==> src/rtl/rcu_pkg.sv <==
// Shared types and default widths for the receiver control unit.
`default_nettype none

package rcu_pkg;

  typedef enum logic [1:0] {
    IDLE   = 2'd0,
    STREAM = 2'd1,
    REKEY  = 2'd2
  } rcu_state_t;

  localparam int RCU_KEY_W  = 128;
  localparam int RCU_DATA_W = 129;

endpackage

`default_nettype wire

==> src/rtl/rcu_fifo.sv <==
// Show-ahead FIFO with registered occupancy and sticky overflow on dropped pushes.
`default_nettype none

module rcu_fifo
  import rcu_pkg::*;
#(
  parameter int DATA_W = RCU_DATA_W,
  parameter int DEPTH  = 4
) (
  input  logic                         clk,
  input  logic                         n_rst,
  input  logic                         push_i,
  input  logic                         pop_i,
  input  logic                         clear_ovf_i,
  input  logic [DATA_W-1:0]            wdata_i,
  output logic [DATA_W-1:0]            rdata_o,
  output logic                         empty_o,
  output logic                         full_o,
  output logic [$clog2(DEPTH+1)-1:0]   count_o,
  output logic                         overflow_o
);

  localparam int PTR_W = $clog2(DEPTH);
  localparam int CNT_W = $clog2(DEPTH+1);

  logic [DATA_W-1:0] mem_q [DEPTH];
  logic [PTR_W-1:0]  wr_ptr_q;
  logic [PTR_W-1:0]  rd_ptr_q;
  logic [CNT_W-1:0]  count_q;
  logic [CNT_W-1:0]  count_d;
  logic              ovf_q;

  logic do_push;
  logic do_pop;
  logic drop;

  always_comb begin
    empty_o = (count_q == '0);
    full_o  = (count_q == CNT_W'(DEPTH));
    do_pop  = pop_i & ~empty_o;
    // A full FIFO still accepts a push when a pop frees the head slot.
    do_push = push_i & (~full_o | do_pop);
    drop    = push_i & full_o & ~do_pop;
    count_d = count_q;
    if (do_push && !do_pop) begin
      count_d = count_q + CNT_W'(1);
    end else if (do_pop && !do_push) begin
      count_d = count_q - CNT_W'(1);
    end
  end

  always_ff @(posedge clk or negedge n_rst) begin
    if (!n_rst) begin
      for (int i = 0; i < DEPTH; i++) begin
        mem_q[i] <= '0;
      end
      wr_ptr_q <= '0;
      rd_ptr_q <= '0;
      count_q  <= '0;
      ovf_q    <= 1'b0;
    end else begin
      if (do_push) begin
        mem_q[wr_ptr_q] <= wdata_i;
        wr_ptr_q        <= wr_ptr_q + PTR_W'(1);
      end
      if (do_pop) begin
        rd_ptr_q <= rd_ptr_q + PTR_W'(1);
      end
      count_q <= count_d;
      if (drop) begin
        ovf_q <= 1'b1;
      end else if (clear_ovf_i) begin
        ovf_q <= 1'b0;
      end
    end
  end

  assign rdata_o    = empty_o ? '0 : mem_q[rd_ptr_q];
  assign count_o    = count_q;
  assign overflow_o = ovf_q;

endmodule

`default_nettype wire

==> src/rtl/rcu_stream_rx.sv <==
// Receiver control unit: first word after reset/rekey is the key, later words
// are buffered data blocks drained through an r_ready/pop handshake.
`default_nettype none

module rcu_stream_rx
  import rcu_pkg::*;
#(
  parameter int KEY_W  = RCU_KEY_W,
  parameter int DATA_W = RCU_DATA_W,
  parameter int DEPTH  = 4
) (
  input  logic                        clk,
  input  logic                        n_rst,
  input  logic                        read,
  input  logic [DATA_W-1:0]           data_in,
  input  logic                        rekey,
  input  logic                        pop,
  input  logic                        clear_ovf,
  output logic [KEY_W-1:0]            key,
  output logic                        key_valid,
  output logic [DATA_W-1:0]           data,
  output logic                        r_ready,
  output logic [$clog2(DEPTH+1)-1:0]  count,
  output logic                        overflow
);

  rcu_state_t       state_q;
  logic [KEY_W-1:0] key_q;
  logic             key_valid_q;
  logic             push;
  logic             fifo_empty;
  logic             fifo_full;

  always_ff @(posedge clk or negedge n_rst) begin
    if (!n_rst) begin
      state_q     <= IDLE;
      key_q       <= '0;
      key_valid_q <= 1'b0;
    end else begin
      case (state_q)
        IDLE: begin
          if (read) begin
            key_q       <= data_in[KEY_W-1:0];
            key_valid_q <= 1'b1;
            state_q     <= STREAM;
          end
        end
        STREAM: begin
          // Old key stays visible until the replacement word arrives.
          if (rekey) begin
            key_valid_q <= 1'b0;
            state_q     <= REKEY;
          end
        end
        REKEY: begin
          if (read) begin
            key_q       <= data_in[KEY_W-1:0];
            key_valid_q <= 1'b1;
            state_q     <= STREAM;
          end
        end
        default: begin
          state_q <= IDLE;
        end
      endcase
    end
  end

  assign push = read && (state_q == STREAM);

  rcu_fifo #(
    .DATA_W (DATA_W),
    .DEPTH  (DEPTH)
  ) u_fifo (
    .clk         (clk),
    .n_rst       (n_rst),
    .push_i      (push),
    .pop_i       (pop),
    .clear_ovf_i (clear_ovf),
    .wdata_i     (data_in),
    .rdata_o     (data),
    .empty_o     (fifo_empty),
    .full_o      (fifo_full),
    .count_o     (count),
    .overflow_o  (overflow)
  );

  assign key       = key_q;
  assign key_valid = key_valid_q;
  assign r_ready   = ~fifo_empty;

  logic unused_full;
  assign unused_full = fifo_full;

endmodule

`default_nettype wire

==> config.mk <==
export PLATFORM = asap7
export DESIGN_NAME = rcu_stream_rx
export DESIGN_NICKNAME = d
export VERILOG_FILES = /design/src/rtl/rcu_pkg.sv /design/src/rtl/rcu_fifo.sv /design/src/rtl/rcu_stream_rx.sv
export SDC_FILE = /design/constraint.sdc
export NUM_CORES = 1
export LEC_CHECK = 0
export ABC_AREA = 1
export ABC_CLOCK_PERIOD_IN_PS = 390
export BUFFER_PORTS_ARGS = -buffer_cell BUFx4_ASAP7_75t_R
export CORE_UTILIZATION = 45
export CORNER = BC
export DETAILED_ROUTE_END_ITERATION = 12
export GPL_TIMING_DRIVEN = 0
export PLACE_DENSITY = 0.62
export SLEW_MARGIN = 20
export SYNTH_ARGS = -nofsm -noshare
export SYNTH_HDL_FRONTEND = slang
export SYNTH_HIERARCHICAL = 1
export SYNTH_MINIMUM_KEEP_SIZE = 0
export SYNTH_SLANG_ARGS = --single-unit
==> constraint.sdc <==
# times in ps, capacitances in fF
create_clock -name clk -period 390 [get_ports clk]
set_input_delay 58.5 -clock clk [delete_from_list [all_inputs] [get_ports clk]]
set_output_delay 58.5 -clock clk [all_outputs]
set_load 3 [all_outputs]
Word level (Yosys, flattened, before mapping)
Cells that the tools add are included.
- add/sub/neg operators: 4
- $lt $le $gt $ge: 3
- eq/ne operators: 5
- mux-type cells: 17
- bitwise operators: 10
- reductions and logical operators: 15
- operator list (cell ; number):
    $bwmux 516 ; 1
    $mux 129 ; 4
    $bmux 129 s2 ; 1
    $demux 129 s2 ; 1
    $ge 3x3->1 const B ; 2
    $mux 3 ; 2
    $not 2->3 ; 2
    $reduce_bool 2->1 ; 3
    $add 2x1->2 const B ; 2
    $and 1x1->1 ; 4
    $logic_and 1x1->1 ; 4
    $mux 1 ; 4
    $mux 2 ; 2
    $pmux 2 s2 ; 1
    $reduce_and 2->1 ; 2
    $add 3x1->3 const B ; 1
    $eq 3x3->1 const B ; 1
    $logic_not 3->1 ; 1
    $lt 3x1->1 const B ; 1
    $not 1->1 ; 3
    $reduce_and 3->1 ; 1
    $sub 3x1->3 const B ; 1
    $eq 2x1->1 const B ; 1
    $eq 2x2->1 const B ; 1
    7 further kinds ; 8
- bits in registers: 655
- bits of input ports: 135
- output and inout port bits: 263
- logic and storage cells: 65

Depth between registers and ports, before layout
Gate-level depths: netlist of the first run.
- depth in word-level cells: 9
- gate-level depth with buffers: 9
- gate-level depth less buffers: 7

Hierarchy
Netlist of the first run, hierarchy kept.
- by module, submodules not included (module ; times used ; cells each ; area an instance (um^2)):
    rcu_fifo ; 1 ; 2458 ; 377.126
    rcu_stream_rx ; 1 ; 557 ; 85.337

Least setup slack after synthesis of the first run
Ideal clock, no wire load.
- path type: register to register
- start: register state_q[0]
- end: register u_fifo/mem_q[100] (netlist name)
- library setup time: 14.7 ps
- data arrival time: 225.9 ps
- data required time: 375.3 ps
- setup slack: 149.5 ps
- cell stages (with the launch flop): 10
- path buffers: 2
- cells stage by stage: DFFASRHQNx1 > INVx1 > AND3x1 > INVx1 > AOI21x1 > NAND2x2 > BUFx3 > BUFx3 > NAND2x1 > OA21x2
- word-level cells in the longest chain between the ends: 3
- RTL lines (element ; RTL line ; source):
    start: declaration ; rcu_stream_rx.sv:27 ; rcu_state_t state_q;
    start signal: assignment ; rcu_stream_rx.sv:36 ; state_q <= IDLE;
    start signal: assignment ; rcu_stream_rx.sv:45 ; state_q <= STREAM;
    start signal: assignment ; rcu_stream_rx.sv:52 ; state_q <= REKEY;
    $eq 2x1->1 ; rcu_stream_rx.sv:69 ; assign push = read && (state_q == STREAM);
    $logic_and 1x1->1 ; rcu_stream_rx.sv:69 ;
    via push ; rcu_stream_rx.sv:30 ; logic push;
    $and 1x1->1 ; rcu_fifo.sv:42 ; do_push = push_i & (~full_o | do_pop);
    end signal: indexed assignment ; rcu_fifo.sv:63 ; mem_q[wr_ptr_q] <= wdata_i;
    end: declaration ; rcu_fifo.sv:26 ; logic [DATA_W-1:0] mem_q [DEPTH];
The timed path passes the listed nets, and every way through them passes these cells.
A chain may end at the register's enable or synchronous reset.

Worst setup path in the final report of the first run
- start: register u_fifo.count_q[0] (netlist: u_fifo/count_o[0])
- end: output port data[1]
- word-level cells in the longest chain between the ends: 2
- RTL lines (element ; RTL line ; source):
    start: declaration ; rcu_fifo.sv:29 ; logic [CNT_W-1:0] count_q;
    start signal: assignment ; rcu_fifo.sv:69 ; count_q <= count_d;
    $logic_not 3->1 ; rcu_fifo.sv:38 ; empty_o = (count_q == '0);
    $mux 129 ; rcu_fifo.sv:78 ; assign rdata_o = empty_o ? '0 : mem_q[rd_ptr_q];
    end: declaration ; rcu_stream_rx.sv:21 ; output logic [DATA_W-1:0] data,
Every way passes these cells.

==> results of run 1 <==
-- worst max-delay path: stages (launching register included) --
cell         delay, ps
DFFASRHQNx1         54
NAND2x2             23
NOR2x1              25
BUFx2               38
BUFx2               41
AOI21x1             26
BUFx4               27
-- power by group through the flow --
| stage | sequential (uW) | clock (uW) | combinational, uW |
|---|---|---|---|
| CTS | 5230 | 1930 | 7760 |
| global placement | 5370 | 0 | 7680 |
| global route | 5300 | 2000 | 8060 |
| finish | 5240 | 1920 | 7750 |
| detailed placement | 5290 | 0 | 7720 |
| floorplan | 5190 | 0 | 5620 |
-- final cells by class --
cell class / instances / area (sq um)
timing repair buffer: 523 / 53.0
tie: 655 / 28.6
multi-input combinational: 1974 / 189
inverter: 145 / 6.34
fill: 5568 / 453
sequential: 655 / 248
buffer: 239 / 18.9
clock inverter: 11 / 0.860
tap: 296 / 8.63
clock buffer: 53 / 13.9
-- repair_timing --
action | CTS | global route
setup buffers | 0 | 0
gates resized for setup | 0 | 0
hold buffers | 115 | 1
hold endpoints to repair | 163 | 1
-- per-layer routing --
metal / routed length (um) / vias up / track usage [%]
M5: 325 / 0 / 2.13
M3: 6090 / 2279 / 25.8
M7: 0 / - / 0
M6: 0 / 0 / 0
M2: 4830 / 19821 / 32.2
M4: 1400 / 287 / 3.52
M1: - / 11761 / -
-- layout by cell type (no fill, tap or decap), types with 36 or more instances in the layout --
cell	synthesis	routed
INVx1	145	145
AOI21x1	258	258
BUFx3	51	51
BUFx2	178	297
NAND2x1	525	525
BUFx16f	0	36
DFFASRHQNx1	655	655
TIEHIx1	2	655
BUFx4	0	396
NOR2x1	132	132
AO21x1	517	517
OA21x2	516	516
-- registers in the layout, indices dropped and copies added, names as in the netlist --
name / cells
key_valid: 1
u_fifo/wr_ptr_q: 2
u_fifo/count_o: 3
key: 128
u_fifo/mem_q: 516
state_q: 2
u_fifo/rd_ptr_q: 2
u_fifo/overflow_o: 1
-- cell families after synthesis --
| family | share of synthesized area [%] |
|---|---|
| other cells | 0.0189 |
| xor+xnor | 0.208 |
| flops | 53.7 |
| buf+inv | 5.45 |
| compound gates | 27.8 |
| simple gates | 12.8 |
-- stage by stage --
stage	setup TNS, ps	instance area, sq um	setup slack, ps	hold WS (ps)	std cells
detailed placement	0	543	90.6	39.3	4367
global placement	-79782	540	-205	39.0	4361
finish	0	567	16.2	4.88	4551
CTS	0	566	15.1	0.0141	4546
floorplan	0	491	149	38.0	3668
global route	0	567	5.63	0.138	4551
-- worst max-delay path by stage --
| stage | startpoint | endpoint | slack [ps] | depth (start not counted) |
|---|---|---|---|---|
| finish | u_fifo/count_o[0]$_DFFE_PN0P_ | data[1] | 16 | 6 |
| global route | u_fifo/count_o[0]$_DFFE_PN0P_ | data[1] | 6 | 6 |
| CTS | u_fifo/count_o[0]$_DFFE_PN0P_ | data[34] | 15 | 6 |
| detailed placement | read | u_fifo/mem_q[111]$_DFFE_PN0P_ | 91 | 9 |
| global placement | n_rst | key[21]$_DFFE_PN0P_ | -205 | 1 |
| floorplan | state_q[0]$_DFFE_PN0P_ | u_fifo/mem_q[100]$_DFFE_PN0P_ | 149 | 9 |
==> impl_metrics.yaml, run 1 <==
placement:
  gp_congestion: 0.569
  hpwl_mm: 8.69
  port_buffers: 397
drt:
  via_per_inst: 7.50
  drc: 0
  vias: 34148
  antenna_left: 0
  wl_per_cell_um: 2.78
  dr.first_iter.drc_count: 652
  firstDrtPassIters: 4
  finalWirelength_mm: 12.6
die:
  die_w_um: 34.1
  die_area_sq_um: 1160
  io_pins: 398
  start_util_pct: 45.3
  die_y_um: 34.1
  fp-row-count: 118
  core_area_sq_um: 1020
yosys:
  yosysMostFrequentCell: "DFFASRHQNx1"
  yosysSeqAreaShare_pct: 53.7
  synth_top_area_share_pct: 53.7
  syn_area_sq_um: 462
  ys_ff_latch: 655
  synthFlopType: "DFFASRHQNx1"
  synthCells: 3015
  synth.cells.most_frequent: "DFFASRHQNx1, NAND2x1, AO21x1"
  synth.avg_cell_area_sq_um: 0.153
  synth_area_leaders: "DFFASRHQNx1, OA21x2, NAND2x1, AO21x1, AOI21x1"
  yosysTopAreaCell: "DFFASRHQNx1"
  ys_async_sr_fraction_pct: 100
  ys_types: 22
  synth-warning-count: 33
power:
  p_leak_uw: 0.279
  p_sw_share_pct: 36.7
  p_int_uw: 9440
  p_sw_uw: 5470
  ir_drop_uv: 8750
  total_power_uw: 14900
  combPwrFrac_pct: 52.0
  p_seq_share_pct: 35.1
  clock_power_share_pct: 12.9
  cellPowerDensity_nw_per_um2: 26300
clock_network:
  clkSinkCount: 655
  ctsRootBufferMaster: "BUFx8"
  h-tree-depth: 2
  cts_tree: "built"
  cts_max_path_buffers: 3
  insertion_delay_ps: 75
  clkTransAtPathRegs_ps: 15
  cts_buffers: 37
timing:
  finalCriticalPeriod_ps: 374
  finalHoldViolCount: 0
  setup_viol: 0
  tightest_slew_ps: 235
  maxSlewViolCount: 0
  rsz0062_at_grt: "false"
  max_slew_margin_pct: 26.6
  clock_skew_ps: 7.21
  fmax_ghz: 2.67
  fin_crit_sh_pct: 95.9
grt:
  grt_usage_pct: 12.9
  overflow: 0
  grt_pass1_vias: 30077
  grt_pass1_wl_mm: 18.6
  grt_max_degree: 129
final_layout:
  diodes: 0
  final_layout_size_suffix_gt1_share_pct: 31.9
  areaGrowthSynthToFinish_pct: 22.7
  nets: 4365
  post-route-util_pct: 55.6
setup_path:
  critical_path_class: "reg2out"
  required_ps: 332
  ff2ff_path_depth: 9
  critPathLaunchType: "register"
  arrival_ps: 315
  crit_fanout: 10
  reg2reg_slack_ps: 100
  rr_endpoint: "u_fifo/mem_q[241]$_DFFE_PN0P_"
  r2r-start: "state_q[0]$_DFFE_PN0P_"
  cp-end-kind: "output port"
hold_path:
  hp-start: "data_in[90]"
  worstHoldEndpoint: "key[90]$_DFFE_PN0P_"
  hp-class: "in2reg"
  hold_depth: 3
run_status:
  outcome: "complete, no violations"
flow_run:
  maxCapViolCount: 0
(Power assumes the default switching activity.)
==> inputs of run 2 (changes only) <==
- ABC_CLOCK_PERIOD_IN_PS: 390 -> 300
- PLACE_DENSITY: 0.62 -> 0.64
- clock period: 390 -> 300 ps (I/O delays scaled with it)
==> run 2 against run 1 <==
The run now ends with negative setup slack unresolved; clock skew up 0.52 ps; design area is 4.7% higher; via count up 3.3%; clock power increased by 34%; cell count rose by 3.9%; highest routed layer is now M6.
==> impl_metrics.yaml, run 2 (same netlist as run 1, synthesis figures left out) <==
hold_path:
  hp-class: "in2reg"
run_status:
  outcome: "finished, violations left"
  violations: "negative setup slack"
timing:
  fin_crit_sh_pct: 103
  finalHoldViolCount: 0
  fmax_ghz: 3.24
  rsz0062_at_grt: "true"
  finalSetupTns_ps: -180
  max_slew_margin_pct: 10.6
  maxSlewViolCount: 0
  clock_skew_ps: 7.74
  setup_viol: 51
  tightest_slew_ps: 286
  finalCriticalPeriod_ps: 309
  fin_ws_ps: -8.90
setup_path:
  crit_fanout: 10
  required_ps: 255
  cp-end-kind: "output port"
  critPathLaunchType: "register"
  critical_path_class: "reg2out"
  arrival_ps: 264
grt:
  grt_usage_pct: 13.1
  grt_pass1_vias: 30857
  grt_pass1_wl_mm: 18.9
  grt_max_degree: 127
  overflow: 0
die:
  start_util_pct: 45.3
  die_w_um: 34.1
  fp-row-count: 118
  core_area_sq_um: 1020
  io_pins: 398
  die_y_um: 34.1
  die_area_sq_um: 1160
drt:
  via_per_inst: 7.46
  drc: 0
  vias: 35260
  finalWirelength_mm: 13.0
  firstDrtPassIters: 4
  wl_per_cell_um: 2.75
  dr.first_iter.drc_count: 710
  antenna_left: 0
clock_network:
  h-tree-depth: 2
  cts_buffers: 37
  clkSinkCount: 655
  ctsRootBufferMaster: "BUFx8"
  clkTransAtPathRegs_ps: 18
  cts_tree: "built"
  cts_max_path_buffers: 3
  insertion_delay_ps: 73
power:
  p_int_uw: 13000
  p_sw_share_pct: 36.4
  clock_power_share_pct: 12.6
  combPwrFrac_pct: 54.2
  p_seq_share_pct: 33.3
  ir_drop_uv: 13400
  p_sw_uw: 7440
  p_leak_uw: 0.302
  cellPowerDensity_nw_per_um2: 34500
final_layout:
  largest_register_ffs: 516
  final_layout_size_suffix_gt1_share_pct: 34.7
  layout_common_cells: "DFFASRHQNx1, TIEHIx1, NAND2x1"
  largest-register: "u_fifo/mem_q"
  diodes: 0
  nets: 4542
  areaGrowthSynthToFinish_pct: 28.4
  fillers: 5458
flow_run:
  maxCapViolCount: 0
placement:
  place_ws_ps: 14.1
  gp_congestion: 0.570
  hpwl_mm: 8.63
  port_buffers: 397
-- run 2: layout make-up --
| class | instances | area (sq um) | share of cell area [%] |
|---|---|---|---|
| tie cells | 655 | 28.6 | 4.82 |
| clock buffers | 53 | 14.3 | 2.40 |
| well taps | 296 | 8.63 | 1.45 |
| plain buffers | 239 | 26.5 | 4.47 |
| inverters | 145 | 6.52 | 1.10 |
| flip-flops and latches | 655 | 248 | 41.8 |
| repair buffers | 700 | 70.5 | 11.9 |
| clock inverters | 11 | 1.49 | 0.250 |
| multi-input cells | 1974 | 189 | 31.8 |
-- run 2: worst max-delay path, cell delays in order, from the launching register on --
cell         delay, ps
DFFASRHQNx1         43
BUFx3               17
BUFx6f              15
BUFx12f             14
BUFx4f              23
AO21x1              17
AO21x1              19
AOI21x1             10
BUFx4               21
-- run 2: final timing paths --
path / from / endpoint / slack (ps) / cells past startpoint
worst max-delay path: u_fifo/rd_ptr_q[0]$_DFFE_PN0P_ / data[34] / -9 / 8
worst min-delay path: data_in[0] / key[0]$_DFFE_PN0P_ / 5 / 4
worst max register to register: state_q[0]$_DFFE_PN0P_ / u_fifo/mem_q[242]$_DFFE_PN0P_ / 28 / 10
worst min register to register: key[96]$_DFFE_PN0P_ / key[96]$_DFFE_PN0P_ / 39 / 1
max in group asynchronous: n_rst / u_fifo/mem_q[22]$_DFFE_PN0P_ / 46 / 7
min in group asynchronous: n_rst / u_fifo/mem_q[241]$_DFFE_PN0P_ / 10 / 4
-- run 2: metal layers --
| metal | track usage (%) | wire length (um) | vias up |
|---|---|---|---|
| M7 | 0 | 0 | - |
| M6 | 0.0798 | 12 | 0 |
| M5 | 2.41 | 355 | 4 |
| M4 | 3.68 | 1560 | 293 |
| M3 | 26.4 | 6300 | 2566 |
| M2 | 32.2 | 4790 | 20282 |
| M1 | - | - | 12115 |
-- run 2: repair_timing --
| item | 4_1_cts | 5_1_grt |
|---|---|---|
| cloned | 10 | 9 |
| hold buffers | 261 | 2 |
| setup endpoints to repair | 130 | 163 |
| setup buffers | 8 | 4 |
| endpoints found under the hold margin | 709 | 2 |
| pin swaps | 16 | 30 |
| resized for setup | 292 | 122 |
-- run 2: through the flow --
step | total power [uW] | std cells | utilization (%) | hold slack [ps] | area, sq um
global placement | 17000 | 4361 | 52.9 | 39.0 | 540
floorplan | 14100 | 3668 | - | 28.1 | 491
detailed placement | 16900 | 4367 | 53.2 | 39.2 | 543
finish | 20500 | 4728 | 58.2 | 5.30 | 594
global route | 21000 | 4728 | 58.2 | -0.0519 | 594
CTS | 20100 | 4710 | 57.6 | 0.0252 | 588
-- run 2: power groups by stage --
stage / sequential, uW / combinational (uW) / clock [uW]
floorplan: 6750 / 7310 / 0
global placement: 6980 / 9980 / 0
detailed placement: 6870 / 10000 / 0
CTS: 6800 / 10800 / 2580
global route: 6890 / 11500 / 2670
finish: 6810 / 11100 / 2570
==> inputs of run 3 (changes only) <==
- CORE_ASPECT_RATIO: default -> 1.1
==> run 3 against run 2 <==
The flow still finishes with violations (negative setup slack); design area up 0.20%; sequential power barely moved; maximum frequency shrank 0.43%.
==> impl_metrics.yaml, run 3 (same netlist as run 1, synthesis figures left out) <==
die:
  die_y_um: 35.6
  die_w_um: 32.6
  io_pins: 398
  die_area_sq_um: 1160
  start_util_pct: 45.3
  core_area_sq_um: 1020
  fp-row-count: 124
setup_path:
  critPathLaunch: "u_fifo/rd_ptr_q[0]$_DFFE_PN0P_"
  crit_chain: "BUFx3, INVx4, BUFx12f, BUFx12f, BUFx12f, AO21x1, AO21x1, AOI21x1, BUFx4f"
  cp_slowest_cell: "DFFASRHQNx1"
  crit_fanout: 8
  critical_path_class: "reg2out"
  worst-path-buf-inv: 6
  rr_endpoint: "u_fifo/mem_q[110]$_DFFE_PN0P_"
  cpPeakStageDelay_ps: 44
  crit_end: "data[57]"
  cp-end-kind: "output port"
  r2r-start: "state_q[0]$_DFFE_PN0P_"
  cp.depth: 9
  crit_family: "buffers and inverters"
  critPathLaunchType: "register"
  required_ps: 255
  reg2reg_slack_ps: 25
  path_common_cell: "BUFx12f"
  arrival_ps: 265
  ff2ff_path_depth: 10
placement:
  gp_congestion: 0.559
  hpwl_mm: 8.65
  placed_cell_area_sq_um: 543
  port_buffers: 397
final_layout:
  final_layout_size_suffix_gt1_share_pct: 35.3
  largest_register_ffs: 516
  nets: 4581
  areaGrowthSynthToFinish_pct: 28.7
  largest-register: "u_fifo/mem_q"
  fillers: 5408
  final_cell_area_sq_um: 595
  layout_common_cells: "DFFASRHQNx1, TIEHIx1, NAND2x1"
  diodes: 0
clock_network:
  insertion_delay_ps: 72
  clkSinkCount: 655
  h-tree-depth: 2
  cts_buffers: 36
  ctsRootBufferMaster: "BUFx8"
  cts_tree: "built"
  clkTransAtPathRegs_ps: 15
  cts_max_path_buffers: 3
drt:
  via_per_inst: 7.36
  drc: 0
  finalWirelength_mm: 13.0
  route.m4.wl_mm: 1.39
  dr.first_iter.drc_count: 627
  wl_m3_mm: 6.45
  wl_m2_mm: 4.88
  antenna_left: 0
  wl_per_cell_um: 2.72
  firstDrtPassIters: 4
  vias: 35206
run_status:
  outcome: "finished, violations left"
  violations: "negative setup slack"
timing:
  clock_skew_ps: 6.08
  max_slew_margin_pct: 4.07
  fin_ws_ps: -10.2
  finalHoldViolCount: 0
  setup_viol: 85
  fin_crit_sh_pct: 103
  rsz0062_at_grt: "true"
  maxSlewViolCount: 0
  finalCriticalPeriod_ps: 310
  whs_ps: 4.15
  fmax_ghz: 3.22
  tightest_slew_ps: 307
power:
  p_leak_uw: 0.301
  total_power_uw: 20300
  ir_drop_uv: 10300
  cellPowerDensity_nw_per_um2: 34100
hold_path:
  hp-class: "in2reg"
grt:
  grt_max_degree: 115
  grt_usage_pct: 13.1
  grt_pass1_wl_mm: 19.0
  overflow: 0
  grt_pass1_vias: 30845
flow_run:
  maxCapViolCount: 0
run 3: worst min path at each step:
| stage | startpoint | end | slack (ps) | cells after the start |
|---|---|---|---|---|
| after floorplan | n_rst | key[0]$_DFFE_PN0P_ | 28 | 0 |
| final | data_in[56] | key[56]$_DFFE_PN0P_ | 4 | 4 |
| after global routing | data_in[13] | u_fifo/mem_q[142]$_DFFE_PN0P_ | 0.1 | 3 |
| after global placement | key[76]$_DFFE_PN0P_ | key[76]$_DFFE_PN0P_ | 39 | 1 |
| after CTS | data_in[42] | u_fifo/mem_q[171]$_DFFE_PN0P_ | 0.01 | 3 |
| after detailed placement | key[82]$_DFFE_PN0P_ | key[82]$_DFFE_PN0P_ | 39 | 1 |
run 3: final cells by class:
class                      instances  area [sq um]  area share [%]
clock buffer                      47          12.5            2.11
multi-input combinational       1974           189            31.7
tap                              311          9.07            1.52
sequential                       655           248            41.7
tie                              655          28.6            4.81
timing repair buffer             741          73.3            12.3
inverter                         145          6.47            1.09
buffer                           238          25.9            4.35
clock inverter                    16          1.87           0.314
run 3: power breakdown:
part | switching (uW) | leakage (uW) | total, uW | internal (uW)
sequential | 1140 | 0.0812 | 6810 | 5680
clock | 1210 | 0.0135 | 2410 | 1200
combinational | 5100 | 0.206 | 11100 | 6000
run 3: worst register-to-register path, stage delays in order, from the launching register on:
cell and delay [ps]:
DFFASRHQNx1 53, INVx1 16, AND3x1 26, INVx1 14
AOI21x1 13, BUFx6f 18, NAND2x2 16, BUFx3 28
BUFx3 35, NAND2x1 26, OA21x2 17
run 3: through the flow:
step                setup WS (ps)  setup TNS (ps)  util (%)  cells
finish                      -10.2            -477      58.3   4782
global route                -23.9           -1753      58.3   4782
CTS                         -9.50            -533      57.5   4755
detailed placement           7.00               0      53.1   4382
global placement             -259         -124987      52.9   4376
floorplan                    59.5               0         -   3668
run 3: what timing repair did:
item | in CTS | in global routing
cloned | 6 | 10
endpoints found under the setup margin | 130 | 236
hold buffers | 292 | 5
endpoints found under the hold margin | 726 | 5
setup buffers | 12 | 12
pin swaps | 10 | 52
run 3: routing by layer:
layer	global-route usage (%)	up-vias
M5	1.93	2
M4	3.10	278
M1	-	12193
M6	0	0
M3	26.9	2299
M7	0	-
M2	32.4	20434
